## config.mk

```make
export PLATFORM = asap7
export DESIGN_NAME = serial_signmag_decoder
export DESIGN_NICKNAME = d
export VERILOG_FILES = /design/src/rtl/serial_signmag_pkg.sv /design/src/rtl/serial_negate_cell.sv /design/src/rtl/serial_signmag_decoder.sv
export SDC_FILE = /design/constraint.sdc
export NUM_CORES = 1
export LEC_CHECK = 0
export CAP_MARGIN = 15
export CORE_UTILIZATION = 60
export CORNER = TC
export CTS_CLUSTER_DIAMETER = 50
export CTS_CLUSTER_SIZE = 24
export DETAILED_ROUTE_END_ITERATION = 10
export DONT_BUFFER_PORTS = 1
export PLACE_DENSITY = 0.84
export SKIP_CTS_REPAIR_TIMING = 1
export SYNTH_ARGS = -nofsm -noshare
export SYNTH_HDL_FRONTEND = slang
export SYNTH_SLANG_ARGS = --single-unit
```

## constraint.sdc

```tcl
# times in ps, capacitances in fF
create_clock -name clk -period 690 [get_ports clk]
set_input_delay 138 -clock clk [delete_from_list [all_inputs] [get_ports clk]]
set_output_delay 138 -clock clk [all_outputs]
set_load 0.5 [all_outputs]
```

## src/rtl/serial_signmag_pkg.sv

```systemverilog
// rtl/serial_signmag_pkg.sv - shared state encoding and default word width for the sign-magnitude decoder
package serial_signmag_pkg;

   localparam int WIDTH_DEFAULT = 8;

   typedef enum logic [1:0] {
      IDLE = 2'd0,
      LOAD = 2'd1,
      EMIT = 2'd2
   } state_t;

endpackage

```

## src/rtl/serial_negate_cell.sv

```systemverilog
// rtl/serial_negate_cell.sv - bit-serial two's-complement negate (copy up to first 1, invert afterwards)
module serial_negate_cell (
   input  logic clk,
   input  logic areset_n,
   input  logic clr,
   input  logic en,
   input  logic neg,
   input  logic b,
   output logic z
);

   logic one_seen;

   always_ff @(posedge clk or negedge areset_n) begin
      if (!areset_n) begin
         one_seen <= 1'b0;
      end else if (clr) begin
         one_seen <= 1'b0;
      end else if (en && b) begin
         one_seen <= 1'b1;
      end
   end

   // Mealy: the current bit passes unchanged until a 1 has gone by
   assign z = (neg && one_seen) ? ~b : b;

endmodule

```

## src/rtl/serial_signmag_decoder.sv

```systemverilog
// rtl/serial_signmag_decoder.sv - serial two's-complement to sign-magnitude decoder, optional SIGNMAG_PARALLEL_OUT_EN
module serial_signmag_decoder
   import serial_signmag_pkg::*;
#(
   parameter int WIDTH = WIDTH_DEFAULT
) (
   input  logic             clk,
   input  logic             areset_n,
   input  logic             in_valid,
   input  logic             in_bit,
   output logic             in_ready,
   output logic             out_valid,
   input  logic             out_ready,
   output logic             out_bit,
   output logic             out_sign,
   output logic             out_last
`ifdef SIGNMAG_PARALLEL_OUT_EN
   ,
   output logic [WIDTH-1:0] mag_q,
   output logic             mag_valid
`endif
);

   localparam int CW = $clog2(WIDTH + 1);

   state_t           state;
   logic [WIDTH-1:0] shreg;
   logic [WIDTH-1:0] shreg_in;
   logic [CW-1:0]    cnt;
   logic             sign;
   logic             in_hs;
   logic             out_hs;
   logic             load_done;
   logic             neg_z;

   assign in_ready  = (state != EMIT);
   assign out_valid = (state == EMIT);
   assign in_hs     = in_valid && in_ready;
   assign out_hs    = out_valid && out_ready;
   // LSB arrives first, so after WIDTH shifts it sits in shreg[0]
   assign shreg_in  = {in_bit, shreg[WIDTH-1:1]};
   assign load_done = (state == LOAD) && in_hs && (cnt == CW'(WIDTH - 1));
   assign out_last  = out_valid && (cnt == CW'(WIDTH - 1));
   assign out_sign  = out_valid && sign;
   assign out_bit   = out_valid && neg_z;

   always_ff @(posedge clk or negedge areset_n) begin
      if (!areset_n) begin
         state <= IDLE;
         shreg <= '0;
         cnt   <= '0;
         sign  <= 1'b0;
      end else begin
         case (state)
            IDLE: begin
               if (in_hs) begin
                  shreg <= shreg_in;
                  cnt   <= CW'(1);
                  state <= LOAD;
               end
            end
            LOAD: begin
               if (in_hs) begin
                  shreg <= shreg_in;
                  if (load_done) begin
                     sign  <= in_bit;
                     cnt   <= '0;
                     state <= EMIT;
                  end else begin
                     cnt <= cnt + CW'(1);
                  end
               end
            end
            EMIT: begin
               if (out_hs) begin
                  shreg <= {1'b0, shreg[WIDTH-1:1]};
                  if (out_last) begin
                     cnt   <= '0;
                     state <= IDLE;
                  end else begin
                     cnt <= cnt + CW'(1);
                  end
               end
            end
            default: state <= IDLE;
         endcase
      end
   end

   serial_negate_cell u_negate (
      .clk      (clk),
      .areset_n (areset_n),
      .clr      (load_done),
      .en       (out_hs),
      .neg      (sign),
      .b        (shreg[0]),
      .z        (neg_z)
   );

`ifdef SIGNMAG_PARALLEL_OUT_EN
   // Wrap-around negate is exact for the most-negative word when read as unsigned
   always_ff @(posedge clk or negedge areset_n) begin
      if (!areset_n) begin
         mag_q     <= '0;
         mag_valid <= 1'b0;
      end else begin
         mag_valid <= load_done;
         if (load_done) begin
            mag_q <= in_bit ? (~shreg_in + WIDTH'(1)) : shreg_in;
         end
      end
   end
`endif

endmodule

```

# After elaboration in Yosys (flattened, before gate mapping)
# Index checks and enable logic that the tools add are counted.
# Widths: inputs -> output; s select.
word_totals:
  rom_bits: 0
  output_inout_bits: 5
  latch_bits: 0
  input_bits: 5
  ramBits: 0
  elab_cells: 53
  regBits: 16
  n_memories: 0
classes:
  n_shift: 0
  mux: 18
  eq_ne: 10
  add_sub_neg: 1
  div_mod_pow: 0
  n_bitwise: 1
  order_cmp: 0
  n_reduce_logical: 18
  mul: 0
ops:
  columns: ["cell", "count"]
  rows:
  - ["$mux 4", 5]
  - ["$mux 8", 2]
  - ["$pmux 8 s2", 1]
  - ["$pmux 4 s3", 1]
  - ["$mux 2", 5]
  - ["$logic_and 1x1->1", 9]
  - ["$ne 2x2->1 const B", 4]
  - ["$ne 2x1->1 const B", 3]
  - ["$pmux 2 s3", 1]
  - ["$reduce_and 3->1", 2]
  - ["$reduce_and 5->1", 1]
  - ["$add 4x1->4 const B", 1]
  - ["$eq 4x3->1 const B", 1]
  - ["$reduce_and 4->1", 1]
  - ["$reduce_bool 2->1", 2]
  - ["$mux 1", 3]
  - ["$reduce_bool 3->1", 1]
  - ["$eq 2x1->1 const B", 1]
  - ["$eq 2x2->1 const B", 1]
  - ["$logic_not 2->1", 1]
  - ["$reduce_or 2->1", 1]
  - ["$not 1->1", 1]

# Longest topological paths before layout
# Gate-level depths: netlist of the first run.
depth:
  depth_word: 7
  depth_mapped: 5
  depth_no_buf: 5

# Cells and area by module
# From an unflattened synthesis of the first run, not the netlist that was laid out.
hier_totals:
  hier_cells: 90
  hier_area_um2: 12.758
modules_own_cells:
  columns: ["module", "seq_area_each_um2", "instances", "cells_per_inst", "area_each_um2"]
  rows:
  - ["serial_signmag_decoder", 5.686, 1, 83, 11.751]
  - ["serial_negate_cell", 0.379, 1, 7, 1.006]

# Least setup slack after synthesis of the first run
# No wires, ideal clock.
synth_timing:
  kind: "register -> output"
  start: "register state[1]"
  end: "output port out_bit"
  t_arrival_ps: 152.2
  t_required_ps: 552.0
  path_buffers: 0
  setup_slack_ps: 399.8
  path_stages_with_launch: 5
  cell_sequence: "DFFASRHQNx1 > INVx2 > NAND2x2 > INVx6 > AND3x1"
synth_via:
  elab_chain_cells: 2
synth_lines:
  columns: ["item", "line_no", "text"]
  rows:
  - ["start, declared", "serial_signmag_decoder.sv:26", "state_t state;"]
  - ["start signal, assigned", "serial_signmag_decoder.sv:49", "state <= IDLE;"]
  - ["start signal, assigned", "serial_signmag_decoder.sv:59", "state <= LOAD;"]
  - ["start signal, assigned", "serial_signmag_decoder.sv:68", "state <= EMIT;"]
  - ["$eq 2x2->1", "serial_signmag_decoder.sv:37", "assign out_valid = (state == EMIT);"]
  - ["named net out_valid", "serial_signmag_decoder.sv:12", "output logic out_valid,"]
  - ["$logic_and 1x1->1", "serial_signmag_decoder.sv:45", "assign out_bit = out_valid && neg_z;"]
  - ["end, declared", "serial_signmag_decoder.sv:14", "output logic out_bit,"]
# The timed path passes the listed nets, and every way through them passes these cells.

# Worst setup path in the final report of the first run
layout_timing:
  start: "register cnt[0]"
  end: "output port out_last"
layout_via:
  elab_chain_cells: 2
layout_lines:
  columns: ["item", "line_no", "text"]
  rows:
  - ["start, declared", "serial_signmag_decoder.sv:29", "logic [CW-1:0] cnt;"]
  - ["start signal, assigned", "serial_signmag_decoder.sv:70", "cnt <= cnt + CW'(1);"]
  - ["start signal, assigned", "serial_signmag_decoder.sv:81", "cnt <= cnt + CW'(1);"]
  - ["$eq 4x3->1", "serial_signmag_decoder.sv:43", "assign out_last = out_valid && (cnt == CW'(WIDTH - 1));"]
  - ["$logic_and 1x1->1", "serial_signmag_decoder.sv:43", null]
  - ["end, declared", "serial_signmag_decoder.sv:16", "output logic out_last"]
# No other way between the ends.

==> impl_metrics.py, run 1 <==
metrics = {
    "sta": {
        "finalCritPeriodShare": 0.515,
        "whs_ps": 52.7,
        "max_slew_margin": 0.786,
        "setup_viol": 0,
        "layout_setup_ws_ps": 335,
        "worst_slew_pin_slew_ps": 68.5,
        "fmax_ghz": 2.81,
        "finalCriticalPeriod_ps": 355,
        "hold_violations": 0,
        "fin_setup_tns_ps": 0,
        "finClkSkew_ps": 4.36,
        "rsz0062_at_grt": "false",
        "slew_viol_final": 0,
    },
    "min_path": {
        "whs_endpoint": "shreg[3]",
        "hp-class": "reg2reg",
        "hold_start": "shreg[4]",
        "hold_depth": 1,
    },
    "cells_and_area": {
        "fin_nets": 106,
        "multi_input_area_sq_um": 5.66,
        "n_fill_cell": 103,
        "drive_gt1_frac": 0.290,
        "area_growth_pct": 14.0,
        "final_cells": 132,
        "antenna_cells": 0,
        "regArea_sq_um": 6.07,
    },
    "yosys": {
        "ys_async_sr_fraction": 1.00,
        "syn_inst": 83,
        "ys_seq_area_frac": 0.484,
        "netlist.area_leader.share": 0.484,
        "synth_top_area_cell": "DFFASRHQNx1",
        "synth_warnings": 1,
        "synth_cell_types": 27,
        "synth.avg_cell_area_sq_um": 0.151,
        "synthesis.area_sq_um": 12.5,
        "synth_area_leaders": "DFFASRHQNx1, OA21x2, AND2x2",
        "yosys_most_used_dff": "DFFASRHQNx1",
        "ys_ff_latch": 16,
    },
    "placement": {
        "pre_cts_ws_ps": 387,
        "port_buffers": 0,
        "dp.cells": 128,
        "hpwl_microns": 148,
        "place_congestion": 0.516,
    },
    "global_route": {
        "grt_max_degree": 17,
        "grt_overflow_total": 0,
        "grt_util_all_layers": 0.0620,
        "grt_pass1_vias": 740,
        "grt_pass1_wl_microns": 332,
    },
    "route": {
        "wirelength_m2_microns": 70,
        "route.vias.total": 780,
        "detail_route.wl_per_cell_microns": 1.46,
        "drtIter0Drc": 19,
        "routed_wl_microns": 193,
        "antenna_left": 0,
        "drc": 0,
        "drtPass1Iterations": 2,
        "wl_m3_microns": 97,
        "routed_via_density": 5.91,
        "wl_m4_microns": 19,
    },
    "floorplan": {
        "num_rows": 16,
        "die_area_sq_um": 43.1,
        "initial_utilization": 0.639,
        "die_height_microns": 6.57,
        "fp.dieW_microns": 6.57,
        "io_pins": 10,
        "core_area_sq_um": 19.6,
    },
    "flow_run": {
        "max_cap_violations": 0,
    },
    "status": {
        "outcome": "completed",
    },
    "clock_tree": {
        "cts_buffers": 3,
        "cts_tree": "built",
        "clk_pin_slew_ps": 28,
        "htree_levels": 1,
        "cts.sinks": 16,
        "clk_latency_ps": 44,
        "cts-root-buf": "BUFx2",
        "cts-root-to-sink-buffers": 2,
    },
    "setup_path": {
        "r2r_slack_ps": 439,
        "r2r_start": "state[1]",
        "crit_fanout": 8,
        "worstPathRequired_ps": 552,
        "ff2ff_path_depth": 4,
        "crit_type": "reg2out",
        "worst_ep_arrival_time_ps": 217,
        "critPathLaunchType": "flop",
        "endpoint_kind": "primary output",
        "r2r_end": "cnt[1]",
    },
    "power": {
        "powerDensity_mw_per_mm2": 8090,
        "max-vdd-ir-drop_mv": 3.26,
        "leakagePower_nw": 8.83,
        "power.total_mw": 0.116,
    },
}
## area by class of cell
cell class,count,area share
well taps,32,0.0654
clock buffers,4,0.0276
tie cells,16,0.0490
flip-flops and latches,16,0.425
inverters,10,0.0368
multi-input cells,54,0.396
## cells in the mapped netlist, drive strengths merged (2+ instances only)
cell type and count:
OAI21 3, AOI21 5, OA211 3, DFFASRHQN 16
BUF 2, INV 10, OR3 3, OR2 2
NOR2 3, OA21 7, AND2 8, AND3 3
NAND2 9
## through the flow
stage           util  cell area [sq um]
6_report       0.728               14.3
3_5_place_dp   0.708               13.9
5_1_grt        0.728               14.3
2_1_floorplan      -               13.2
3_3_place_gp   0.708               13.9
4_1_cts        0.728               14.3
## placed cells by master, fill, tap and decap left out
| cell | Yosys | final |
|---|---|---|
| OR2x4 | 1 | 1 |
| AOI21x1 | 5 | 5 |
| TIEHIx1 | 1 | 16 |
| AO221x1 | 1 | 1 |
| AND4x1 | 1 | 1 |
| BUFx2 | 0 | 3 |
| OA21x2 | 7 | 7 |
| INVx1 | 8 | 8 |
| BUFx8 | 0 | 1 |
| INVx2 | 1 | 1 |
| DFFASRHQNx1 | 16 | 16 |
| OA211x2 | 3 | 3 |
| AO31x2 | 1 | 1 |
| AO21x1 | 1 | 1 |
| OR4x1 | 1 | 1 |
| OR2x2 | 1 | 1 |
| OAI21x1 | 3 | 3 |
| NOR2x1 | 3 | 3 |
| AND2x2 | 8 | 8 |
| AND3x1 | 3 | 3 |
| INVx6 | 1 | 1 |
| AO32x1 | 1 | 1 |
| OR5x1 | 1 | 1 |
| NAND2x2 | 1 | 1 |
| OA31x2 | 1 | 1 |
| OR3x1 | 3 | 3 |
| NAND2x1 | 8 | 8 |
## where the power goes
| group | internal [mW] | switching, mW |
|---|---|---|
| combinational | 0.0225 | 0.0180 |
| sequential | 0.0434 | 0.0140 |
| clock | 0.00930 | 0.00831 |
| total | 0.0752 | 0.0404 |
## logic make-up after synthesis
kind of cell	synth area share
compound gates	0.224
buf+inv	0.0605
flops	0.484
other cells	0.00349
simple gates	0.228
## worst max-delay path by stage
stage          depth (start not counted)  slack, ps       end  startpoint
2_1_floorplan                          4        400   out_bit    state[1]
3_3_place_gp                           3        387  out_last      cnt[0]
3_5_place_dp                           3        387  out_last      cnt[0]
4_1_cts                                3        334  out_last      cnt[0]
5_1_grt                                3        325  out_last      cnt[0]
6_report                               3        335  out_last      cnt[0]
## routing by layer
metal,global-route usage,up-vias,share of wire
M1,-,298,-
M2,0.135,436,0.36
M3,0.115,39,0.50
M4,0.0287,7,0.098
M5,0.0284,0,0.031
M6,0,0,0
M7,0,-,0
## critical path, cell delays in order (launching register included)
cell	delay (ps)
DFFASRHQNx1	88
INVx1	29
AND3x1	34
AND2x2	23
## flip-flops by register name, indices dropped and copies added, names as in the netlist
signal and count:
cnt 4, u_negate.one_seen 1, state 2, shreg 8, sign 1
Power figures use the tool's default switching activity.
==> inputs of run 2 (changes only) <==
- CORE_UTILIZATION: 60 -> 54
- PLACE_DENSITY: 0.84 -> 0.8
- clock period: 690 -> 290 ps (I/O delays scaled with it)
==> run 2 against run 1 <==
Net effect:
- worst setup slack worse by 320 ps
- sequential share of layout area is 0.89 points lower
- sequential cell count stayed put
- clock power is 140% higher
- clock-buffer cell count unchanged
- wire length down 2.1%
- cell area increased by 2.1%
- first-iteration DRC count down 16%
- via count is 5.0% higher
- clock skew fell by 0.51 ps
- critical path type unchanged
- critical endpoint is now out_bit
==> impl_metrics.py, run 2 (same netlist as run 1, synthesis figures left out) <==
metrics = {
    "placement": {
        "place_congestion": 0.498,
        "dp.cells": 131,
        "dpl-instance-area_sq_um": 14.0,
        "pre_cts_ws_ps": 45.5,
        "port_buffers": 0,
        "hpwl_microns": 145,
    },
    "setup_path": {
        "crit_fanout": 7,
        "crit_buf_inv": 2,
        "critPathMaxStageDelay_ps": 87,
        "r2r_slack_ps": 44,
        "cp-startpoint": "state[1]",
        "worst_ep_arrival_time_ps": 213,
        "path_delay_family": "flip-flops",
        "endpoint_kind": "primary output",
        "critPathLaunchType": "flop",
        "worstPathRequired_ps": 232,
        "cp_slowest_cell": "DFFASRHQNx1",
        "crit_type": "reg2out",
        "r2r_start": "state[1]",
        "crit_path_cell_trace": "INVx2 -> NAND2x2 -> INVx6 -> AND3x1",
    },
    "cells_and_area": {
        "regArea_sq_um": 6.07,
        "multi_input_area_sq_um": 5.66,
        "final_cell_mix": "DFFASRHQNx1, TIEHIx1, INVx1, AND2x2, NAND2x1",
        "top_register": "shreg",
        "n_fill_cell": 110,
        "top_regs": "shreg x8, cnt x4, state x2",
        "fin_nets": 109,
        "final_area_sq_um": 14.6,
        "drive_gt1_frac": 0.311,
        "area_growth_pct": 16.4,
        "largest_reg_flops": 8,
        "antenna_cells": 0,
        "final_cells": 137,
    },
    "clock_tree": {
        "cts.sinks": 16,
        "cts-root-to-sink-buffers": 2,
        "htree_levels": 1,
        "cts_tree": "built",
        "clk_latency_ps": 44,
        "clk_pin_slew_ps": 29,
        "cts_buffers": 3,
        "cts-root-buf": "BUFx2",
    },
    "sta": {
        "finClkSkew_ps": 3.85,
        "worst_slew_pin_slew_ps": 67.0,
        "setup_viol": 0,
        "fin_setup_tns_ps": 0,
        "slew_viol_final": 0,
        "hold_violations": 0,
        "layout_setup_ws_ps": 19.4,
        "rsz0062_at_grt": "false",
        "max_slew_margin": 0.791,
        "finalCriticalPeriod_ps": 271,
        "fmax_ghz": 3.69,
        "finalCritPeriodShare": 0.933,
    },
    "global_route": {
        "grt_util_all_layers": 0.0567,
        "grt_max_degree": 17,
        "grt_pass1_wl_microns": 312,
        "grt_pass1_vias": 719,
        "grt_overflow_total": 0,
    },
    "power": {
        "pwr-share-seq": 0.464,
        "p_sw_mw": 0.0981,
        "clock_power_share": 0.151,
        "leakagePower_nw": 9.15,
        "p_comb_frac": 0.385,
        "powerDensity_mw_per_mm2": 19300,
        "max-vdd-ir-drop_mv": 7.26,
        "power.internal_mw": 0.183,
        "sw_frac_of_total": 0.349,
    },
    "route": {
        "drtPass1Iterations": 2,
        "routed_wl_microns": 189,
        "detail_route.wl_per_cell_microns": 1.38,
        "route.vias.total": 819,
        "drc": 0,
        "antenna_left": 0,
        "drtIter0Drc": 16,
        "routed_via_density": 5.98,
    },
    "flow_run": {
        "max_cap_violations": 0,
    },
    "floorplan": {
        "io_pins": 10,
        "core_area_sq_um": 21.8,
        "die_area_sq_um": 46.4,
        "num_rows": 17,
        "initial_utilization": 0.574,
        "fp.dieW_microns": 6.82,
        "die_height_microns": 6.82,
    },
    "status": {
        "outcome": "completed",
    },
    "min_path": {
        "hp-class": "in2async",
    },
}
run 2: final cells by class:
| class | instances | share of cell area |
|---|---|---|
| well taps | 34 | 0.0680 |
| clock buffers | 4 | 0.0270 |
| multi-input cells | 54 | 0.388 |
| inverters | 10 | 0.0360 |
| repair buffers | 3 | 0.0170 |
| tie cells | 16 | 0.0480 |
| flip-flops and latches | 16 | 0.416 |
run 2: routing by layer:
layer  part of all wire  wire length [microns]  GRT usage
M4                 0.14                     26     0.0276
M2                 0.34                     64      0.126
M6                    0                      0          0
M3                 0.50                     94      0.105
M7                    0                      0          0
M5                0.021                      4     0.0234
run 2: final timing paths:
path | to | depth (start not counted)
max | out_bit | 4
min reg2reg | shreg[3] | 1
min | shreg[1] | 1
max in group asynchronous | state[0] | 1
min in group clk | sign | 1
max reg2reg | cnt[1] | 4
run 2: per-stage QoR:
step	hold WS [ps]	total power, mW	util
floorplan	36.8	0.228	-
global placement	37.1	0.234	0.643
detailed placement	37.0	0.236	0.643
CTS	-13.8	0.277	0.661
global route	12.7	0.290	0.668
finish	14.1	0.281	0.668
run 2: power groups by stage:
stage | sequential [mW] | clock (mW) | combinational (mW)
finish | 0.130 | 0.0424 | 0.108
CTS | 0.134 | 0.0425 | 0.100
global route | 0.132 | 0.0446 | 0.113
global placement | 0.135 | 0 | 0.0987
detailed placement | 0.136 | 0 | 0.0996
floorplan | 0.130 | 0 | 0.0978
==> inputs of run 3 (changes only) <==
- CORE_UTILIZATION: 54 -> 55
- PLACE_DENSITY: 0.8 -> 0.82
- SYNTH_HIERARCHICAL: unset -> 1
- SYNTH_MINIMUM_KEEP_SIZE: unset -> 0
==> run 3 against run 2 <==
Net effect:
- via count up 0.12%
- clock skew shrank 0.20 ps
- sequential share of layout area hardly changed
- cell count up 2.9%
- worst hold slack better by 2.3 ps
- sequential power shrank 10%
- non-clock buffer count unchanged
- register-to-register slack improved by 6 ps
- largest cell class unchanged
- combinational power rose by 4%
- synthesized cell count increased by 8.4%
- die area about the same
- maximum frequency shrank 2.4%
- critical endpoint is now out_last
==> impl_metrics.py, run 3 <==
metrics = {
    "cells_and_area": {
        "final_cell_mix": "DFFASRHQNx1, TIEHIx1, INVx1, AND3x1",
        "drive_gt1_frac": 0.280,
        "fin_nets": 114,
        "final_area_sq_um": 14.6,
        "area_growth_pct": 14.2,
        "top_regs": "shreg x8, cnt x4, state x2",
        "largest_reg_flops": 8,
        "top_register": "shreg",
        "final_cells": 141,
        "antenna_cells": 0,
        "postLayoutCoreUtil": 0.668,
    },
    "sta": {
        "max_slew_margin": 0.700,
        "fin_setup_tns_ps": 0,
        "worst_slew_pin_slew_ps": 96.1,
        "slew_viol_final": 0,
        "finClkSkew_ps": 3.64,
        "rsz0062_at_grt": "false",
        "finalCriticalPeriod_ps": 277,
        "hold_violations": 0,
        "finalCritPeriodShare": 0.956,
        "fmax_ghz": 3.61,
        "setup_viol": 0,
    },
    "clock_tree": {
        "clk_pin_slew_ps": 26,
        "htree_levels": 1,
        "cts-root-buf": "BUFx2",
        "cts_buffers": 3,
        "cts_tree": "built",
        "cts-root-to-sink-buffers": 2,
        "clk_latency_ps": 43,
        "cts.sinks": 16,
    },
    "placement": {
        "hpwl_microns": 156,
        "dp.cells": 137,
        "dpl-instance-area_sq_um": 14.3,
        "port_buffers": 0,
        "place_congestion": 0.478,
    },
    "setup_path": {
        "critPathLaunchType": "flop",
        "worst_ep_arrival_time_ps": 219,
        "endpoint_kind": "primary output",
        "crit_fanout": 9,
        "worstPathRequired_ps": 232,
        "crit_type": "reg2out",
    },
    "route": {
        "antenna_left": 0,
        "wl_m4_microns": 26,
        "routed_wl_microns": 197,
        "wirelength_m2_microns": 65,
        "drtPass1Iterations": 2,
        "drc": 0,
        "wl_m3_microns": 95,
        "drtIter0Drc": 27,
        "detail_route.wl_per_cell_microns": 1.40,
        "route.vias.total": 820,
        "routed_via_density": 5.82,
    },
    "power": {
        "leakagePower_nw": 9.40,
        "powerDensity_mw_per_mm2": 17700,
        "max-vdd-ir-drop_mv": 7.02,
    },
    "yosys": {
        "synth.avg_cell_area_sq_um": 0.142,
        "synth.most_common_cell": "DFFASRHQNx1",
        "syn_inst": 90,
        "yosys_most_used_dff": "DFFASRHQNx1",
        "ys_ff_latch": 16,
        "synth_cell_types": 24,
        "netlist.area_leader.share": 0.475,
        "ys_seq_area_frac": 0.475,
        "synthesis.area_sq_um": 12.8,
        "synth_common_cells": "DFFASRHQNx1, AND3x1, INVx1",
        "ys_async_sr_fraction": 1.00,
        "synth_top_area_cell": "DFFASRHQNx1",
        "synth_warnings": 33,
        "synth_area_leaders": "DFFASRHQNx1, AND3x1, AOI21x1",
    },
    "flow_run": {
        "max_cap_violations": 0,
    },
    "floorplan": {
        "die_area_sq_um": 46.5,
        "die_height_microns": 6.82,
        "num_rows": 17,
        "core_area_sq_um": 21.8,
        "io_pins": 10,
        "fp.dieW_microns": 6.82,
        "initial_utilization": 0.585,
    },
    "global_route": {
        "grt_pass1_vias": 798,
        "grt_overflow_total": 0,
        "grt_max_degree": 17,
        "grt_pass1_wl_microns": 338,
        "grt_util_all_layers": 0.0602,
    },
    "status": {
        "outcome": "completed",
    },
    "min_path": {
        "hp-class": "in2async",
    },
}
## run 3: per-layer routing
metal / GRT usage / share of wire / vias up
M1: - / - / 310
M5: 0.0234 / 0.046 / 0
M4: 0.0200 / 0.13 / 9
M2: 0.129 / 0.33 / 436
M7: 0 / 0 / -
M3: 0.123 / 0.48 / 65
M6: 0 / 0 / 0
## run 3: area by class of cell
| cell class | instances | area (sq um) |
|---|---|---|
| timing repair buffer | 3 | 0.248 |
| clock buffer | 3 | 0.219 |
| fill | 121 | 7.25 |
| tie | 16 | 0.700 |
| tap | 34 | 0.991 |
| sequential | 16 | 6.07 |
| multi-input combinational | 56 | 5.72 |
| inverter | 13 | 0.627 |
## run 3: stage by stage
stage | hold slack [ps] | setup slack (ps) | power [mW]
3_3_place_gp | 37.1 | 55.5 | 0.226
6_report | 16.3 | 12.6 | 0.258
2_1_floorplan | 36.8 | 62.8 | 0.216
4_1_cts | -12.9 | 12.7 | 0.257
3_5_place_dp | 37.0 | 51.9 | 0.229
5_1_grt | 15.7 | 3.56 | 0.268
## run 3: final timing paths
check	from	to	slack [ps]	depth (start not counted)
min in group clk	out_ready	state[1]	22	2
max	state[1]	out_last	13	4
max in group asynchronous	areset_n	shreg[7]	253	1
min reg2reg	shreg[2]	shreg[1]	53	1
min	areset_n	shreg[1]	16	1
max reg2reg	state[1]	shreg[0]	50	4
## run 3: worst max-delay path, cell delays in order, from the launching register on
cell and delay, ps:
DFFASRHQNx1 96, INVx3 27, NAND2x2 22, INVx2 11
AND2x2 21
## run 3: logic make-up after synthesis
family                    Yosys count  synth area share
buffers and inverters              16            0.0697
and+or+nand+nor                    32             0.231
xor gates and xnor gates            2            0.0263
AOI/OAI and AO/OA                  22             0.191
DFF                                16             0.475
other                               2           0.00686
## run 3: power breakdown
part,internal [mW],switching [mW]
clock network,0.0108,0.0183
logic,0.0562,0.0562
registers,0.0951,0.0215
total,0.162,0.0960
